`src/rtl/mmio_timer_if.sv`:
```
// Data-memory port bundle shared by the CPU and memory-mapped responders.
// The CPU drives the access; the responder returns same-cycle read data and a hit flag.
interface mmio_timer_if;
   logic [3:0]  READ_WRITE_EN;
   logic [31:0] ADDRESS;
   logic [31:0] WRITEDATA;
   logic [31:0] READDATA;
   logic        HIT;

   modport master (
      output READ_WRITE_EN,
      output ADDRESS,
      output WRITEDATA,
      input  READDATA,
      input  HIT
   );

   modport slave (
      input  READ_WRITE_EN,
      input  ADDRESS,
      input  WRITEDATA,
      output READDATA,
      output HIT
   );
endinterface

```
`src/rtl/mmio_timer.sv`:
```
// Memory-mapped prescaled 32-bit timer with compare match, sticky status and interrupt.
// Four word registers in a 16-byte window: CTRL, COUNT, COMPARE, STATUS.
module mmio_timer #(
   parameter logic [31:0] BASE_ADDR = 32'h0000_0400
) (
   input  logic         CLK,
   input  logic         RESET,
   mmio_timer_if.slave  bus,
   output logic         IRQ
);

   logic        en_reg, en_next;
   logic        auto_reload_reg, auto_reload_next;
   logic        irq_en_reg, irq_en_next;
   logic [7:0]  prescale_reg, prescale_next;
   logic [7:0]  pcnt_reg, pcnt_next;
   logic [31:0] count_reg, count_next;
   logic [31:0] compare_reg, compare_next;
   logic        match_reg, match_next;

   logic [31:0] offset;
   logic        op_ok;
   logic        hit;
   logic        wr_en;
   logic        rd_en;
   logic [1:0]  reg_idx;
   logic [3:0]  wr_sel;
   logic [31:0] reg_view [4];
   logic        tick;
   logic        is_match;

   // Offset is taken relative to the base so the window need not be 16-byte aligned.
   assign offset  = bus.ADDRESS - BASE_ADDR;
   assign op_ok   = (bus.READ_WRITE_EN[3] ^ bus.READ_WRITE_EN[2]) &&
                    (bus.READ_WRITE_EN[1:0] == 2'b10);
   assign hit     = op_ok && (bus.ADDRESS[1:0] == 2'b00) &&
                    (bus.ADDRESS >= BASE_ADDR) && (offset <= 32'd12);
   assign wr_en   = hit && bus.READ_WRITE_EN[3];
   assign rd_en   = hit && bus.READ_WRITE_EN[2];
   assign reg_idx = offset[3:2];

   assign reg_view[0] = {16'h0000, prescale_reg, 5'b00000, irq_en_reg, auto_reload_reg, en_reg};
   assign reg_view[1] = count_reg;
   assign reg_view[2] = compare_reg;
   assign reg_view[3] = {31'd0, match_reg};

   genvar gi;
   generate
      for (gi = 0; gi < 4; gi++) begin : g_wr_sel
         assign wr_sel[gi] = wr_en && (reg_idx == 2'(gi));
      end
   endgenerate

   assign bus.HIT      = hit;
   assign bus.READDATA = rd_en ? reg_view[reg_idx] : 32'd0;
   assign IRQ          = match_reg & irq_en_reg;

   assign tick     = en_reg && (pcnt_reg == prescale_reg);
   assign is_match = (count_reg == compare_reg);

   always_comb begin
      en_next          = en_reg;
      auto_reload_next = auto_reload_reg;
      irq_en_next      = irq_en_reg;
      prescale_next    = prescale_reg;
      pcnt_next        = pcnt_reg;
      count_next       = count_reg;
      compare_next     = compare_reg;
      match_next       = match_reg;

      if (en_reg) begin
         pcnt_next = tick ? 8'd0 : pcnt_reg + 8'd1;
      end

      // A COUNT write overrides the tick entirely, including its match check.
      if (wr_sel[1]) begin
         count_next = bus.WRITEDATA;
      end else if (tick) begin
         if (is_match) begin
            count_next = auto_reload_reg ? 32'd0 : count_reg + 32'd1;
         end else begin
            count_next = count_reg + 32'd1;
         end
      end

      // Clear first so a same-edge match set takes priority.
      if (wr_sel[3] && bus.WRITEDATA[0]) begin
         match_next = 1'b0;
      end
      if (!wr_sel[1] && tick && is_match) begin
         match_next = 1'b1;
      end

      if (wr_sel[0]) begin
         en_next          = bus.WRITEDATA[0];
         auto_reload_next = bus.WRITEDATA[1];
         irq_en_next      = bus.WRITEDATA[2];
         prescale_next    = bus.WRITEDATA[15:8];
         pcnt_next        = 8'd0;
      end

      if (wr_sel[2]) begin
         compare_next = bus.WRITEDATA;
      end
   end

   always_ff @(posedge CLK) begin
      if (RESET) begin
         en_reg          <= 1'b0;
         auto_reload_reg <= 1'b0;
         irq_en_reg      <= 1'b0;
         prescale_reg    <= 8'd0;
         pcnt_reg        <= 8'd0;
         count_reg       <= 32'd0;
         compare_reg     <= 32'd0;
         match_reg       <= 1'b0;
      end else begin
         en_reg          <= en_next;
         auto_reload_reg <= auto_reload_next;
         irq_en_reg      <= irq_en_next;
         prescale_reg    <= prescale_next;
         pcnt_reg        <= pcnt_next;
         count_reg       <= count_next;
         compare_reg     <= compare_next;
         match_reg       <= match_next;
      end
   end

endmodule

```
`src/flat_wrapper.sv`:
```
// flat-port wrapper written by rule: the top's interface ports become plain ports
module mmio_timer_flat 
#(
   parameter logic [31:0] BASE_ADDR = 32'h0000_0400
)
  (CLK, RESET, IRQ, bus_READ_WRITE_EN, bus_ADDRESS, bus_WRITEDATA, bus_READDATA, bus_HIT);
  mmio_timer_if bus_i ();
  input  logic CLK;
  input  logic RESET;
  output logic IRQ;
  input wire logic [$bits(bus_i.READ_WRITE_EN)-1:0] bus_READ_WRITE_EN;
  input wire logic [$bits(bus_i.ADDRESS)-1:0] bus_ADDRESS;
  input wire logic [$bits(bus_i.WRITEDATA)-1:0] bus_WRITEDATA;
  output wire logic [$bits(bus_i.READDATA)-1:0] bus_READDATA;
  output wire logic [$bits(bus_i.HIT)-1:0] bus_HIT;
  assign bus_i.READ_WRITE_EN = bus_READ_WRITE_EN;
  assign bus_i.ADDRESS = bus_ADDRESS;
  assign bus_i.WRITEDATA = bus_WRITEDATA;
  assign bus_READDATA = bus_i.READDATA;
  assign bus_HIT = bus_i.HIT;
  mmio_timer #(.BASE_ADDR(BASE_ADDR)) u_core (.CLK(CLK), .RESET(RESET), .bus(bus_i), .IRQ(IRQ));
endmodule
```
`config.mk`:
```
export PLATFORM = asap7
export DESIGN_NAME = mmio_timer_flat
export DESIGN_NICKNAME = d
export VERILOG_FILES = /design/src/rtl/mmio_timer_if.sv /design/src/rtl/mmio_timer.sv /design/src/flat_wrapper.sv
export SDC_FILE = /design/constraint.sdc
export NUM_CORES = 1
export LEC_CHECK = 0
export BUFFER_PORTS_ARGS = -buffer_cell BUFx2_ASAP7_75t_R
export CORE_ASPECT_RATIO = 0.9
export CORE_MARGIN = 1.2
export CORE_UTILIZATION = 63
export CORNER = BC
export DETAILED_ROUTE_END_ITERATION = 12
export PLACE_DENSITY_LB_ADDON = 0.08
export RECOVER_POWER = 100
export SLEW_MARGIN = 30
export SYNTH_ARGS = -nofsm -noshare
export SYNTH_HDL_FRONTEND = slang
export SYNTH_SLANG_ARGS = --single-unit
```
`constraint.sdc`:
```
# times in ps, capacitances in fF
create_clock -name CLK -period 674 [get_ports CLK]
set_clock_uncertainty 5 [all_clocks]
set_input_delay 33.7 -clock CLK [delete_from_list [all_inputs] [get_ports CLK]]
set_output_delay 33.7 -clock CLK [all_outputs]
set_load 10 [all_outputs]
```
==> results of run 1 <==
[worst register-to-register path, stage by stage, from the launching register on]
cell,delay [ps]
DFFHQNx1,66
XOR2x2,33
OR4x1,23
OR4x1,28
OR4x1,101
OA211x2,69
OR4x1,28
OA211x2,27
[worst max-delay path by stage]
stage	end
floorplan	bus_READDATA[10]
global placement	u_core.compare_reg[16]$_SDFFE_PP0P_
detailed placement	bus_READDATA[5]
CTS	bus_READDATA[5]
global route	u_core.compare_reg[16]$_SDFFE_PP0P_
finish	u_core.compare_reg[16]$_SDFFE_PP0P_
[cell families after synthesis]
| kind of cell | count (synthesis) |
|---|---|
| simple gates | 284 |
| compound gates | 174 |
| flops | 84 |
| xor+xnor | 53 |
| buf+inv | 108 |
| fa+ha+maj | 1 |
[layout make-up]
| cell class | instances | area (sq um) |
|---|---|---|
| multi-input cells | 512 | 56.4 |
| fillers | 678 | 35.7 |
| flip-flops and latches | 84 | 24.5 |
| repair buffers | 138 | 10.1 |
| clock buffers | 15 | 2.77 |
| well taps | 80 | 2.33 |
| inverters | 51 | 2.23 |
| clock inverters | 1 | 0.102 |
[per-stage QoR]
step | total power [uW] | hold WS (ps) | instance area (sq um)
6_report | 404 | 3.80 | 98.4
5_1_grt | 411 | 1.85 | 98.4
4_1_cts | 405 | 0.278 | 98.3
3_5_place_dp | 223 | 40.0 | 93.1
3_3_place_gp | 223 | 39.6 | 93.1
2_1_floorplan | 210 | 23.4 | 88.1
[routing by layer]
metal,vias to the layer above,global-route usage,part of all wire
M5,0,0.0397,0.046
M1,2719,-,-
M6,0,0,0
M4,71,0.0335,0.11
M3,530,0.233,0.47
M2,3813,0.264,0.37
M7,-,0,0
[layout by cell type, fill, tap and decap left out]
cell type / count
NOR2x1: 46
OR4x1: 40
INVx5: 1
OA22x2: 30
AO221x1: 3
AO22x1: 3
OA21x2: 7
AND2x2: 32
BUFx12: 2
OR5x1: 12
NOR3x1: 4
BUFx24: 3
AO21x1: 34
OA31x2: 9
XNOR2x2: 8
OR3x1: 33
INVx1: 51
OAI21x1: 8
AND4x1: 15
AND5x1: 7
AOI21x1: 3
OA211x2: 75
BUFx4: 9
XOR2x2: 44
DFFHQNx1: 84
XNOR2x1: 1
NAND2x1: 60
OR2x2: 10
MAJx2: 1
BUFx3: 1
BUFx2: 138
AOI22x1: 1
AND3x1: 25
AO211x2: 1
[power groups by stage]
stage,clock (uW),sequential (uW),combinational (uW)
final,184,186,33.6
after global routing,190,186,34.8
after CTS,185,187,32.9
after detailed placement,0,194,29.0
after global placement,0,194,28.6
after floorplan,0,194,16.3
==> results_dict.tcl, run 1 <==
set metrics [dict create \
    outcome "complete, but fails checks" \
    violations "max-capacitance violations, max-slew violations" \
    port_buffers 103 \
    final_nets 866 \
    critPathBufInv 1 \
    overflow 0 \
    clk_pin_slew_ps 20 \
    peakVddDrop_v 0.00183 \
    critical_path_cell_count 8 \
    yosys_warnings 1 \
    critPathMaxStageDelay_ps 164 \
    worstMarginPinSlew_ps 406 \
    fin_tns_setup_ps 0 \
    hold_class "in -> reg" \
    slew_viol_final 65 \
    hold_viol 0 \
    cts.repair.resized 0 \
    start_util 0.657 \
    r2r_start "u_core.count_reg[22]$_SDFFE_PP0P_" \
    grt_max_degree 78 \
    cts_htree_levels 3 \
    pwr-share-comb 0.083 \
    postCtsSetupBuffers 0 \
    gr-usage-all-layers 0.117 \
    ys.flop_type "DFFHQNx1" \
    cp-end-kind "flip-flop" \
    p_leak_uw 0.0664 \
    die_h_microns 13.6 \
    synthCells 704 \
    cts_hold_buf 31 \
    final_util 0.734 \
    synth_comb_area_leader "simple AND/OR/NAND/NOR gates" \
    swShare 0.217 \
    cp_top_family "simple AND/OR/NAND/NOR gates" \
    dr_wl_m3_microns 932 \
    rr_worst_depth 7 \
    die_x_microns 14.9 \
    synthesis.nets 774 \
    ys_seq_area_frac 0.278 \
    grt_pass1_vias 6377 \
    grt_first_pass_wirelength_microns 3070 \
    clockPowerShare 0.456 \
    critPathLaunchType "input port" \
    slowest_stage "OR4x1" \
    place_congestion 0.569 \
    worst_ep_arrival_time_ps 459 \
    numCtsBuffers 9 \
    place_hpwl_microns 1390 \
    hp-start "bus_WRITEDATA[27]" \
    syn2layout_area_growth_pct 11.7 \
    power_switching_uw 87.6 \
    clockBufferDepth 2 \
    ctsRootBufferMaster "BUFx4" \
    ios 104 \
    async_reset_ff_frac 0 \
    internal_power_uw 317 \
    synth-adder-area-share 0.00149 \
    cap_violations 1 \
    worstHoldPathCells 3 \
    final_cells 881 \
    synth_compound_area_frac 0.241 \
    slew_headroom -0.267 \
    tritoncts "done" \
    synth_simple_gate_area_share 0.301 \
    numClockSinks 84 \
    wire_per_inst_microns 2.25 \
    routed_wl_microns 1980 \
    seqPwrFrac 0.461 \
    synth_top_area_share 0.278 \
    crit_start "bus_ADDRESS[11]" \
    synth_xor_xnor_area_share 0.0966 \
    row_count 40 \
    antenna_left 0 \
    cp.required_ps 707 \
    viasPerCell 8.10 \
    die_area_sq_um 202 \
    drtIter0Drc 201 \
    critPathKind "in -> reg" \
    path_common_cell "OR4x1" \
    worst_slack_ps 247 \
    cp_max_fo 64 \
    dpl_worst_slack_ps 288 \
    num_antenna_cells 0 \
    setup_viol 0 \
    drive_above_1_share 0.463 \
    fmax_mhz 2340 \
    period_minus_slack_ps 427 \
    synth_commonest_cells "84 x DFFHQNx1, 75 x OA211x2, 60 x NAND2x1" \
    ys_seq_elements 84 \
    vias 7133 \
    core_area_sq_um 134 \
    worstSkewPairLatency_ps 50 \
    synth_area_leaders "DFFHQNx1 28%, OA211x2 9.9%, XOR2x2 8.0%" \
    rrSetupSlack_ps 294 \
    wl_m4_microns 222 \
    m2Wirelength_microns 738 \
    min_to "u_core.count_reg[27]$_SDFFE_PP0P_" \
    synth_area_sq_um 88.1 \
    drtPass1Iterations 4 \
    dp_cells 831 \
    rsz0062_at_grt "false" \
    drc_errors 0 \
    timing.final.crit_share 0.633 \
    cp_cell_sequence "BUFx2 > OR5x1 > OR4x1 > XNOR2x1 > OR3x1 > OR4x1 > NAND2x1 > OA211x2" \
    yosys.area.top_type "DFFHQNx1" \
    p_per_area_mw_per_mm2 4110 \
    avgSynthCellArea_sq_um 0.125 \
    netlist-cell-type-count 35 \
    yosysMostFrequentCell "DFFHQNx1" \
    r2r-end "u_core.count_reg[10]$_SDFFE_PP0P_" \
]
Note: power is estimated with default switching activity, not from simulation.
==> inputs of run 2 (changes only) <==
CORE_UTILIZATION = 53   (was 63)
clock period = 370 ps   (was 674 ps; I/O delays follow)
==> run 2 against run 1 <==
  * The flow now finishes without violations
  * Global-route usage down 0.93 points
  * Largest cell class unchanged
  * Critical path depth up 2
  * Sequential power up 83%
  * Non-clock buffer count up 49
  * Largest power group unchanged
  * Clock power up 19%
  * Setup slack worse by 220 ps
  * Worst hold slack worse by 1.1 ps
  * Core utilization down 10 points
==> results_dict.tcl, run 2 (same netlist as run 1, synthesis figures left out) <==
set metrics [dict create \
    viasPerCell 7.73 \
    wl_m4_microns 216 \
    period_minus_slack_ps 341 \
    final_nets 915 \
    tritoncts "done" \
    ctsRootBufferMaster "BUFx4" \
    slew_viol_final 0 \
    core_area_sq_um 160 \
    syn2layout_area_growth_pct 14.8 \
    hp-start "bus_WRITEDATA[21]" \
    cap_violations 0 \
    hold_ws_ps 2.71 \
    m2Wirelength_microns 829 \
    setup_viol 0 \
    r2r-end "u_core.count_reg[23]$_SDFFE_PP0P_" \
    worstMarginPinSlew_ps 139 \
    die_h_microns 14.6 \
    cp.required_ps 347 \
    slowest_stage "OR5x1" \
    min_to "u_core.count_reg[21]$_SDFFE_PP0P_" \
    drive_above_1_share 0.494 \
    grt_pass1_vias 6777 \
    postCtsSetupBuffers 0 \
    num_antenna_cells 0 \
    peakVddDrop_v 0.00187 \
    cp-end-kind "output port" \
    p_per_area_mw_per_mm2 6210 \
    place_hpwl_microns 1520 \
    r2r_start "u_core.count_reg[9]$_SDFFE_PP0P_" \
    die_x_microns 16.0 \
    critPathMaxStageDelay_ps 52 \
    p_leak_uw 0.0684 \
    crit_start "bus_ADDRESS[11]" \
    port_buffers 103 \
    fmax_mhz 2930 \
    numClockSinks 84 \
    routed_wl_microns 2100 \
    rr_worst_depth 8 \
    worstHoldPathCells 4 \
    gr-usage-all-layers 0.108 \
    hold_viol 0 \
    dr_wl_m3_microns 979 \
    layout_common_cells "178 x BUFx2, 84 x DFFHQNx1, 75 x OA211x2, 60 x NAND2x1, 51 x INVx1" \
    worstSkewPairLatency_ps 51 \
    antenna_left 0 \
    hold_class "in -> reg" \
    die_area_sq_um 234 \
    critPathKind "in -> out" \
    fin_tns_setup_ps 0 \
    rrSetupSlack_ps 55 \
    rsz0062_at_grt "false" \
    vias 7250 \
    final_common_cell "BUFx2" \
    start_util 0.549 \
    worst_ep_arrival_time_ps 318 \
    overflow 0 \
    row_count 44 \
    worst_slack_ps 28.9 \
    critPathLaunchType "input port" \
    grt_first_pass_wirelength_microns 3310 \
    cts.repair.resized 0 \
    slew_headroom 0.566 \
    cts_htree_levels 3 \
    dpl_worst_slack_ps 37.2 \
    cp_max_fo 17 \
    drc_errors 0 \
    ios 104 \
    cp_cell_sequence "BUFx2 > OR5x1 > OR4x1 > XNOR2x1 > OR3x1 > OR3x1 > OR2x2 > BUFx3 > NOR2x1 > BUFx2" \
    wire_per_inst_microns 2.24 \
    clk_pin_slew_ps 19 \
    numCtsBuffers 9 \
    clockBufferDepth 2 \
    fillerInstances 928 \
    grt_max_degree 51 \
    drtPass1Iterations 4 \
    drtIter0Drc 169 \
    place_congestion 0.564 \
    timing.final.crit_share 0.922 \
    outcome "finished, final reports clean" \
]
[run 2: layout make-up]
cell class / count / area [sq um] / area share
multi-input cells: 512 / 56.4 / 0.558
clock inverters: 5 / 0.423 / 0.00418
flip-flops and latches: 84 / 24.5 / 0.242
repair buffers: 187 / 13.8 / 0.136
well taps: 88 / 2.57 / 0.0254
clock buffers: 11 / 1.22 / 0.0121
inverters: 51 / 2.23 / 0.0221
[run 2: routing by layer]
metal | up-vias | part of all wire | GRT usage
M7 | - | 0 | 0
M6 | 0 | 0 | 0
M5 | 0 | 0.038 | 0.0284
M4 | 73 | 0.10 | 0.0278
M3 | 466 | 0.47 | 0.212
M2 | 3895 | 0.39 | 0.254
M1 | 2816 | - | -
[run 2: power breakdown]
| part | switching [uW] | internal (uW) |
|---|---|---|
| Combinational | 33.2 | 36.3 |
| Sequential | 0.0611 | 340 |
| Clock | 130 | 88.5 |
| Total | 164 | 464 |
[run 2: worst max path at each step]
stage / depth (start not counted) / slack, ps / endpoint
final: 10 / 29 / bus_READDATA[17]
after global routing: 10 / 19 / bus_READDATA[20]
after CTS: 10 / 38 / bus_READDATA[5]
after detailed placement: 9 / 37 / u_core.compare_reg[14]$_SDFFE_PP0P_
after global placement: 9 / 39 / u_core.compare_reg[6]$_SDFFE_PP0P_
after floorplan: 9 / 79 / bus_READDATA[10]
[run 2: per-stage QoR]
stage,total power [uW],cells,area (sq um),utilization
3_3_place_gp,407,854,94.8,0.591
6_report,628,938,101,0.631
2_1_floorplan,383,704,88.1,-
4_1_cts,628,938,101,0.632
3_5_place_dp,408,854,94.8,0.591
5_1_grt,640,938,101,0.631
[run 2: worst max-delay path: cells and delay by family]
family / cells / cell delay (ps)
simple gates: 6 / 197
buf+inv: 3 / 67
xor+xnor: 1 / 25
[run 2: what timing repair did]
item | CTS | global route
hold buffers | 68 | 0
endpoints found under the hold margin | 76 | 0
setup endpoints to repair | 0 | 0
